==> config.mk <==
export PLATFORM = ihp-sg13g2
export DESIGN_NAME = alu_ctrl_sequencer
export DESIGN_NICKNAME = d
export VERILOG_FILES = /design/src/rtl/alu_ctrl_sequencer.sv
export SDC_FILE = /design/constraint.sdc
export NUM_CORES = 1
export LEC_CHECK = 0
export BUFFER_PORTS_ARGS = -buffer_cell sg13g2_buf_4
export CAP_MARGIN = 20
export CORE_AREA = 20 20 131 134
export CTS_CLUSTER_DIAMETER = 200
export DETAILED_ROUTE_END_ITERATION = 10
export DIE_AREA = 0 0 151 154
export GPL_ROUTABILITY_DRIVEN = 0
export HOLD_SLACK_MARGIN = 0.08
export PLACE_DENSITY_LB_ADDON = 0.05
export SETUP_SLACK_MARGIN = 0.4
export SLEW_MARGIN = 5
export SYNTH_ARGS = -nofsm -noshare
export SYNTH_HDL_FRONTEND = slang
export SYNTH_SLANG_ARGS = --single-unit
==> constraint.sdc <==
create_clock -name clock -period 1.7 [get_ports clock]
set_input_delay 0.34 -clock clock [delete_from_list [all_inputs] [get_ports clock]]
set_output_delay 0.34 -clock clock [all_outputs]
set_load 0.005 [all_outputs]
==> src/rtl/alu_ctrl_sequencer.sv <==
// ---------------------------------------------------------------------------
// alu_ctrl_sequencer
// Hardwired T0..T6 control-step sequencer for one instruction fetch followed by
// a register-register ALU operation. It drives the Datapath strobes, decodes
// the IR the Datapath returns, and counts retired instructions.
//
// Ports:
//   clock       - system clock, rising edge
//   clear       - asynchronous active-low reset
//   run         - level; permits starting a new instruction
//   mem_ready   - memory data valid on Mdatain this cycle
//   IR          - Datapath IR (op=[31:27] Ra=[26:23] Rb=[22:19] Rc=[18:15])
//   PCout..LOin - Datapath strobes
//   Rout_sel    - one-hot register drive-to-bus select
//   Rin_sel     - one-hot register load select
//   opcode      - ALU operation, valid in T4..T6, zero elsewhere
//   done        - pulse in the final step of an instruction
//   fault       - sticky illegal-opcode / read-timeout flag
//   instr_count - retired-instruction count (wraps)
//
// Optional feature: define ALU_CTRL_READ_TIMEOUT_EN to abort a fetch that
// waits TIMEOUT_CYCLES cycles in T1/T1W without mem_ready (goes to FAULT).
// Without the macro T1W waits indefinitely.
// ---------------------------------------------------------------------------
`timescale 1ns/1ps
module alu_ctrl_sequencer #(
    parameter int unsigned TIMEOUT_CYCLES = 16,
    parameter int unsigned CNT_W          = 16
) (
    input  logic             clock,
    input  logic             clear,
    input  logic             run,
    input  logic             mem_ready,
    input  logic [31:0]      IR,
    output logic             PCout,
    output logic             PCin,
    output logic             IncPC,
    output logic             MARin,
    output logic             Read,
    output logic             MDRin,
    output logic             MDRout,
    output logic             IRin,
    output logic             Yin,
    output logic             Zin,
    output logic             Zlowout,
    output logic             Zhighout,
    output logic             HIin,
    output logic             LOin,
    output logic [15:0]      Rout_sel,
    output logic [15:0]      Rin_sel,
    output logic [4:0]       opcode,
    output logic             done,
    output logic             fault,
    output logic [CNT_W-1:0] instr_count
);

    typedef enum logic [3:0] {
        StIdle, StT0, StT1, StT1W, StT2, StT3, StT4, StT5, StT6, StFault
    } state_e;

    state_e r_state, w_state_next;

    logic [4:0] w_op;
    logic [3:0] w_ra, w_rb, w_rc;
    logic       w_legal, w_muldiv, w_unary, w_eoi, w_timeout;

    assign w_op     = IR[31:27];
    assign w_ra     = IR[26:23];
    assign w_rb     = IR[22:19];
    assign w_rc     = IR[18:15];
    assign w_legal  = (w_op <= 5'h10);
    assign w_muldiv = (w_op == 5'h0D) || (w_op == 5'h0E);
    assign w_unary  = (w_op == 5'h0F) || (w_op == 5'h10);
    // Instruction retires in T5 (single-result ops) or T6 (mul/div).
    assign w_eoi    = ((r_state == StT5) && !w_muldiv) || (r_state == StT6);

`ifdef ALU_CTRL_READ_TIMEOUT_EN
    localparam int TW = $clog2(TIMEOUT_CYCLES + 1);
    logic [TW-1:0] r_wait_cnt;

    // Timeout fires on the cycle whose increment would reach TIMEOUT_CYCLES.
    assign w_timeout = !mem_ready && (r_wait_cnt == TW'(TIMEOUT_CYCLES - 1));

    always_ff @(posedge clock or negedge clear) begin
        if (!clear) begin
            r_wait_cnt <= '0;
        end else if (r_state == StT0) begin
            r_wait_cnt <= '0;
        end else if (((r_state == StT1) || (r_state == StT1W)) && !mem_ready) begin
            r_wait_cnt <= r_wait_cnt + 1'b1;
        end
    end
`else
    assign w_timeout = 1'b0;
`endif

    always_ff @(posedge clock or negedge clear) begin
        if (!clear) begin
            r_state     <= StIdle;
            instr_count <= '0;
        end else begin
            r_state <= w_state_next;
            if (w_eoi) begin
                instr_count <= instr_count + 1'b1;
            end
        end
    end

    always_comb begin
        w_state_next = r_state;
        unique case (r_state)
            StIdle:  if (run) w_state_next = StT0;
            StT0:    w_state_next = StT1;
            StT1, StT1W: begin
                if (mem_ready)      w_state_next = StT2;
                else if (w_timeout) w_state_next = StFault;
                else                w_state_next = StT1W;
            end
            StT2:    w_state_next = StT3;
            StT3:    w_state_next = w_legal ? StT4 : StFault;
            StT4:    w_state_next = StT5;
            StT5: begin
                if (w_muldiv) w_state_next = StT6;
                else          w_state_next = run ? StT0 : StIdle;
            end
            StT6:    w_state_next = run ? StT0 : StIdle;
            StFault: w_state_next = StFault;
            default: w_state_next = StIdle;
        endcase
    end

    // Moore outputs: state register plus IR only.
    always_comb begin
        PCout    = 1'b0;
        PCin     = 1'b0;
        IncPC    = 1'b0;
        MARin    = 1'b0;
        Read     = 1'b0;
        MDRin    = 1'b0;
        MDRout   = 1'b0;
        IRin     = 1'b0;
        Yin      = 1'b0;
        Zin      = 1'b0;
        Zlowout  = 1'b0;
        Zhighout = 1'b0;
        HIin     = 1'b0;
        LOin     = 1'b0;
        Rout_sel = '0;
        Rin_sel  = '0;
        opcode   = '0;
        done     = 1'b0;
        fault    = 1'b0;
        unique case (r_state)
            StT0: begin
                PCout = 1'b1;
                MARin = 1'b1;
                IncPC = 1'b1;
                Zin   = 1'b1;
            end
            StT1: begin
                Zlowout = 1'b1;
                PCin    = 1'b1;
                Read    = 1'b1;
                MDRin   = 1'b1;
            end
            StT1W: begin
                Read  = 1'b1;
                MDRin = 1'b1;
            end
            StT2: begin
                MDRout = 1'b1;
                IRin   = 1'b1;
            end
            StT3: begin
                Rout_sel = 16'h0001 << w_rb;
                Yin      = 1'b1;
            end
            StT4: begin
                opcode   = w_op;
                Zin      = 1'b1;
                Rout_sel = 16'h0001 << (w_unary ? w_rb : w_rc);
            end
            StT5: begin
                opcode  = w_op;
                Zlowout = 1'b1;
                if (w_muldiv) begin
                    LOin = 1'b1;
                end else begin
                    Rin_sel = 16'h0001 << w_ra;
                    done    = 1'b1;
                end
            end
            StT6: begin
                opcode   = w_op;
                Zhighout = 1'b1;
                HIin     = 1'b1;
                done     = 1'b1;
            end
            StFault: fault = 1'b1;
            default: ;
        endcase
    end

endmodule

# After elaboration in Yosys (flattened, before gate mapping)
# Cells that the tools add are included.
totals:
  reg_bits: 20
  input_bits: 36
classes:
  add_sub_neg: 1
  order_cmp: 1
  eq_ne: 14
  n_shift: 3
  n_mux: 24
  reduce_logical: 10
op_table:
  columns: ["cell", "n"]
  rows:
  - ["left shift 1 x 4 -> 16 bit, first input constant", 3]
  - ["case mux 4 bit (9 select lines)", 1]
  - ["two-way mux 16 bit", 2]
  - ["case mux 16 bit (2 select lines)", 1]
  - ["adder 16 x 1 -> 16 bit, second input constant", 1]
  - ["== test 4 x 3 -> 1 bit, second input constant", 4]
  - ["two-way mux 4 bit", 4]
  - ["== test 5 x 4 -> 1 bit, second input constant", 3]
  - ["two-way mux 1 bit", 13]
  - ["== test 4 x 2 -> 1 bit, second input constant", 2]
  - ["== test 4 bit, second input constant", 2]
  - ["OR reduction 2 bit", 3]
  - ["== test 5 bit, second input constant", 1]
  - ["less-or-equal comparator 5 bit, second input constant", 1]
  - ["two-way mux 5 bit", 1]
  - ["== test 4 x 1 -> 1 bit, second input constant", 1]
  - ["zero test 4 bit", 1]
  - ["logical OR 1 bit", 3]
  - ["two-way mux 3 bit", 1]
  - ["OR reduction 3 bit", 1]
  - ["!= test 2 bit, second input constant", 1]
  - ["case mux 1 bit (2 select lines)", 1]
  - ["logical AND 1 bit", 1]
  - ["zero test 1 bit", 1]

# Depth between registers and ports, before layout
depth:
  depth_word: 5
  mapped_depth: 7
  mapped_depth_nobuf: 5

# Least setup slack after synthesis
# OpenSTA, ideal clock, no wires.
synth_path:
  path_type: "input to output"
  start: "input IR[30]"
  end: "output Rout_sel[1]"
  t_arrival_ns: 1.135
  slack_ns: 0.225
  stages: 6
  path_buffers: 1
  path_cell_list: "nor4_1 -> nand2_1 -> nand4_1 -> buf_2 -> mux2_1 -> nor2_1"
synth_between:
  elab_chain_cells: 5
  word_cells_on_any_way: 6
  cone_classes: "eq/ne (2); shift (1); mux (2); reduce/logical (1)"
synth_rtl:
  columns: ["element", "line_no", "rtl"]
  rows:
  - ["start, declared", "34", "input logic [31:0] IR,"]
  - ["== test 5 x 4 -> 1 bit / == test 5 bit (equally long branches)", "73", "assign w_unary = (w_op == 5'h0F) || (w_op == 5'h10);"]
  - ["logical OR 1 bit *", "73", null]
  - ["two-way mux 4 bit *", "181", "Rout_sel = 16'h0001 << (w_unary ? w_rb : w_rc);"]
  - ["left shift 1 x 4 -> 16 bit *", "181", null]
  - ["case mux 16 bit (2 select lines) *", "153", "unique case (r_state)"]
  - ["end, declared", "49", "output logic [15:0] Rout_sel,"]
# Mark *: on every way between the ends. The rest lies on a longest branch, timed or not.

# Worst setup path after layout
layout_path:
  start: "input IR[27]"
  end: "output Rout_sel[9]"
# The elaborated chain is that of the path after synthesis.

==> Flow_metrics.wiki <==
{| class="wikitable"
! Metric !! Value
|-
| Tap cell instance count || 0
|-
| Warnings, synthesis || 1
|-
| Clock buffers created by TritonCTS || 5
|-
| Kind of end point of the critical path || output pin
|-
| Hpwl dp || 6861 um
|-
| H-tree Lvls || 2
|-
| Insertion delay to the later sink of the worst-skew pair || 0.19 ns
|-
| Most used cells in the layout excluding fill and tap cells || sg13g2_buf_4, sg13g2_buf_1, sg13g2_buf_8
|-
| Total nets after synthesis || 247
|-
| Post-synthesis share of cell area spent on xor and xnor gates || 8.500%
|-
| Launching element type of the critical path || input pin
|-
| Setup Skew || 0.003739 ns
|-
| Max Root-Sink Buffers || 2
|-
| I/O pins || 105
|-
| Final wirelength || 9085 um
|-
| Final #Nets || 406
|-
| Clk Tree Root Cell || sg13g2_buf_4
|-
| Die Span X || 151 um
|-
| Placeable core region || 0.01210 mm^2
|-
| Antenna Cells || 0
|-
| Maximum fanout along the worst path || 8
|-
| CTS tree || done
|-
| Most common library cell in the layout ignoring fill and taps || sg13g2_buf_4
|-
| Fraction of final layout cells sized beyond drive strength 1 || 51.63%
|-
| Post-synthesis sequential area ratio || 33.75%
|-
| Cell count after synthesis || 211
|-
| Post-route Metal2 wirelength || 5295 um
|-
| Overflow after GRT || 0
|-
| Final Setup Violations || 0
|-
| Maximum clock frequency || 626.0 MHz
|-
| Area occupied by multi-input gates || 0.001972 mm^2
|-
| Compound-gate portion of the synthesized area || 5.810%
|-
| Area share of the largest cell type after synthesis || 33.75%
|-
| Vias in the first global route || 1968
|-
| Biggest area contributors in the synthesized netlist || sg13g2_dfrbpq_1, sg13g2_nor2_1, sg13g2_xnor2_1
|-
| Maximum Capacitance Violations || 0
|-
| Worst Tran Pin Value || 0.2373 ns
|-
| Area fraction in and, or, nand and nor cells after synthesis || 40.06%
|-
| Max-fanout violation count || 0
|-
| Main combinational cell family by area after synthesis || simple AND/OR/NAND/NOR gates
|-
| Die outline height || 154 um
|-
| Remaining design rule violation count || 0
|-
| Final Slew Violations || 0
|-
| Length of routed Metal4 wiring || 32 um
|-
| Count of buffers from port buffering || 89
|-
| Remaining max-slew budget at the tightest pin || 90.54%
|-
| Run status || finished, final reports clean
|-
| Clock slew seen by the registers of the worst setup and hold paths || 0.04 ns
|-
| Classification of the worst setup path || input pin to output pin
|-
| Average footprint of a synthesized cell || 13.76 um^2
|-
| Post-layout util || 45.71%
|-
| Hold buffer count at cts || 0
|-
| Maximum number of pins on one net before global-route repair || 9
|-
| Data required, critical path || 1.36 ns
|-
| Multiplexer area fraction after synthesis || 5.625%
|-
| Average detailed-routed wire length per instance || 24.69 um
|-
| Leakage component of the power || 0.4620 uW
|-
| First-pass iteration count of the detailed router || 4
|-
| Antenna-violating nets left || 0
|-
| Starting density of the core || 23.99%
|-
| Number of hold-slack violations in the final timing report || 0
|-
| Cell count after placement || 314
|-
| Setup repair after global routing missed its margin || true
|-
| Filler-free cell count of the finished design || 368
|-
| Syn-to-layout area delta || 90.56%
|-
| Placement row count || 29
|-
| Clk sinks || 20
|-
| Number of violations reported at the end of detailed-routing iteration 0 || 78
|-
| Total number of vias || 1886
|-
| Fillers || 756
|-
| VDD IR-drop max || 6764 uV
|-
| Min Clock Period, post-route || 1.597 ns
|-
| Total Routing Usage GR || 5.109%
|-
| Netlist Area Pre-Place || 0.002903 mm^2
|-
| Arrival time at the worst endpoint || 1.26 ns
|-
| Synth cell types || 25
|-
| Routed length on Metal3 || 3757 um
|-
| DR vias/cell || 5.125
|-
| Wire length of the first global-routing pass || 13510 um
|-
| Cell Pwr Density || 432.3 mW/mm^2
|-
| Initial antenna violation count || 0
|-
| Cell type contributing the most total cell area after synthesis || sg13g2_dfrbpq_1
|-
| Flip-flop and latch count after synthesis || 20
|-
| Fraction of the cycle the final worst path needs || 93.96%
|-
| Worst hold-check path type || flip-flop to flip-flop
|-
| Sequential cell area || 983.4 um^2
|-
| Total die area || 0.02325 mm^2
|}
critical path: stages:
cell and delay (ns):
sg13g2_buf_16 0.06, sg13g2_nor4_2 0.17, sg13g2_nand2_2 0.07, sg13g2_buf_2 0.08
sg13g2_and2_1 0.08, sg13g2_a221oi_1 0.15, sg13g2_buf_4 0.18, sg13g2_nor2_2 0.05
sg13g2_buf_4 0.07
Yosys cell counts:
| cell | n |
|---|---|
| sg13g2_nand3_1 | 14 |
| sg13g2_buf_1 | 7 |
| sg13g2_and3_1 | 4 |
| sg13g2_mux2_1 | 9 |
| sg13g2_xnor2_1 | 15 |
| sg13g2_o21ai_1 | 7 |
| sg13g2_buf_8 | 3 |
| sg13g2_xor2_1 | 2 |
| sg13g2_nor2_1 | 31 |
| sg13g2_nand3b_1 | 11 |
| sg13g2_nand4_1 | 5 |
| sg13g2_nand2_1 | 14 |
| sg13g2_a22oi_1 | 2 |
| sg13g2_and2_1 | 6 |
| sg13g2_dfrbpq_1 | 20 |
| sg13g2_a221oi_1 | 2 |
| sg13g2_nor3_1 | 13 |
| sg13g2_nand2b_1 | 10 |
| sg13g2_a21oi_1 | 6 |
| sg13g2_nor4_1 | 2 |
| sg13g2_nor2b_2 | 1 |
| sg13g2_or3_1 | 1 |
| sg13g2_nor2b_1 | 17 |
| sg13g2_inv_1 | 6 |
| sg13g2_buf_2 | 3 |
kinds of logic after synthesis:
kind of cell / after synthesis
multiplexers: 9
AO/OA/AOI/OAI: 17
buffers and inverters: 19
flip-flops: 20
AND/OR/NAND/NOR: 129
XOR/XNOR: 17
layout make-up:
class | count | share of cell area (%)
clock buffer | 5 | 1.312
sequential | 20 | 17.78
inverter | 6 | 0.7543
multi-input combinational | 172 | 35.65
timing repair buffer | 165 | 44.51
state kept, by name, indices dropped and copies added, names as in the netlist:
name / flops
r_state: 4
instr_count: 16
report_power, final:
part	switching [uW]	total [uW]	internal, uW
clock network	105	214	108
registers	57.6	829	771
logic	527	1350	822
total	689	2390	1700
per-layer routing:
| metal | global-route usage, % | up-vias | part of all wire, % |
|---|---|---|---|
| Metal1 | - | 1043 | - |
| Metal2 | 12.77 | 839 | 58 |
| Metal3 | 8.114 | 4 | 41 |
| Metal4 | 0 | 0 | 0.35 |
| Metal5 | 0 | - | 0 |
final timing paths:
| path | start | endpoint | slack (ns) | cells past startpoint |
|---|---|---|---|---|
| setup / recovery | IR[27] | Rout_sel[9] | 0.10 | 9 |
| min in group asynchronous | clear | instr_count[11]$_DFFE_PN0P_ | 0.35 | 1 |
| hold reg to reg | instr_count[15]$_DFFE_PN0P_ | instr_count[15]$_DFFE_PN0P_ | 0.28 | 1 |
| setup reg to reg | r_state[1]$_DFFE_PN0P_ | r_state[0]$_DFFE_PN0P_ | 0.39 | 13 |
| max in group asynchronous | clear | instr_count[9]$_DFFE_PN0P_ | 1.05 | 2 |
| hold / removal | instr_count[15]$_DFFE_PN0P_ | instr_count[15]$_DFFE_PN0P_ | 0.28 | 1 |
what timing repair did:
| action | 4_1_cts | 5_1_grt |
|---|---|---|
| setup endpoints to repair | 63 | 64 |
| pin swaps | 27 | 22 |
| gates resized for setup | 78 | 38 |
| setup buffers | 25 | 24 |
metrics by stage:
stage | instance area [um^2] | hold slack (ns) | TNS [ns] | total power, uW | setup slack, ns
floorplan | 2976 | 0.2681 | 0 | 1270 | 0.3205
global placement | 4318 | 0.2764 | -2.535 | 1694 | -0.1812
detailed placement | 4318 | 0.2783 | -2.544 | 1685 | -0.1865
CTS | 5100 | 0.2896 | 0 | 2145 | 0.08214
global route | 5532 | 0.3006 | 0 | 2515 | 0.03840
finish | 5532 | 0.2820 | 0 | 2391 | 0.1026
Power figures use the tool's default switching activity.
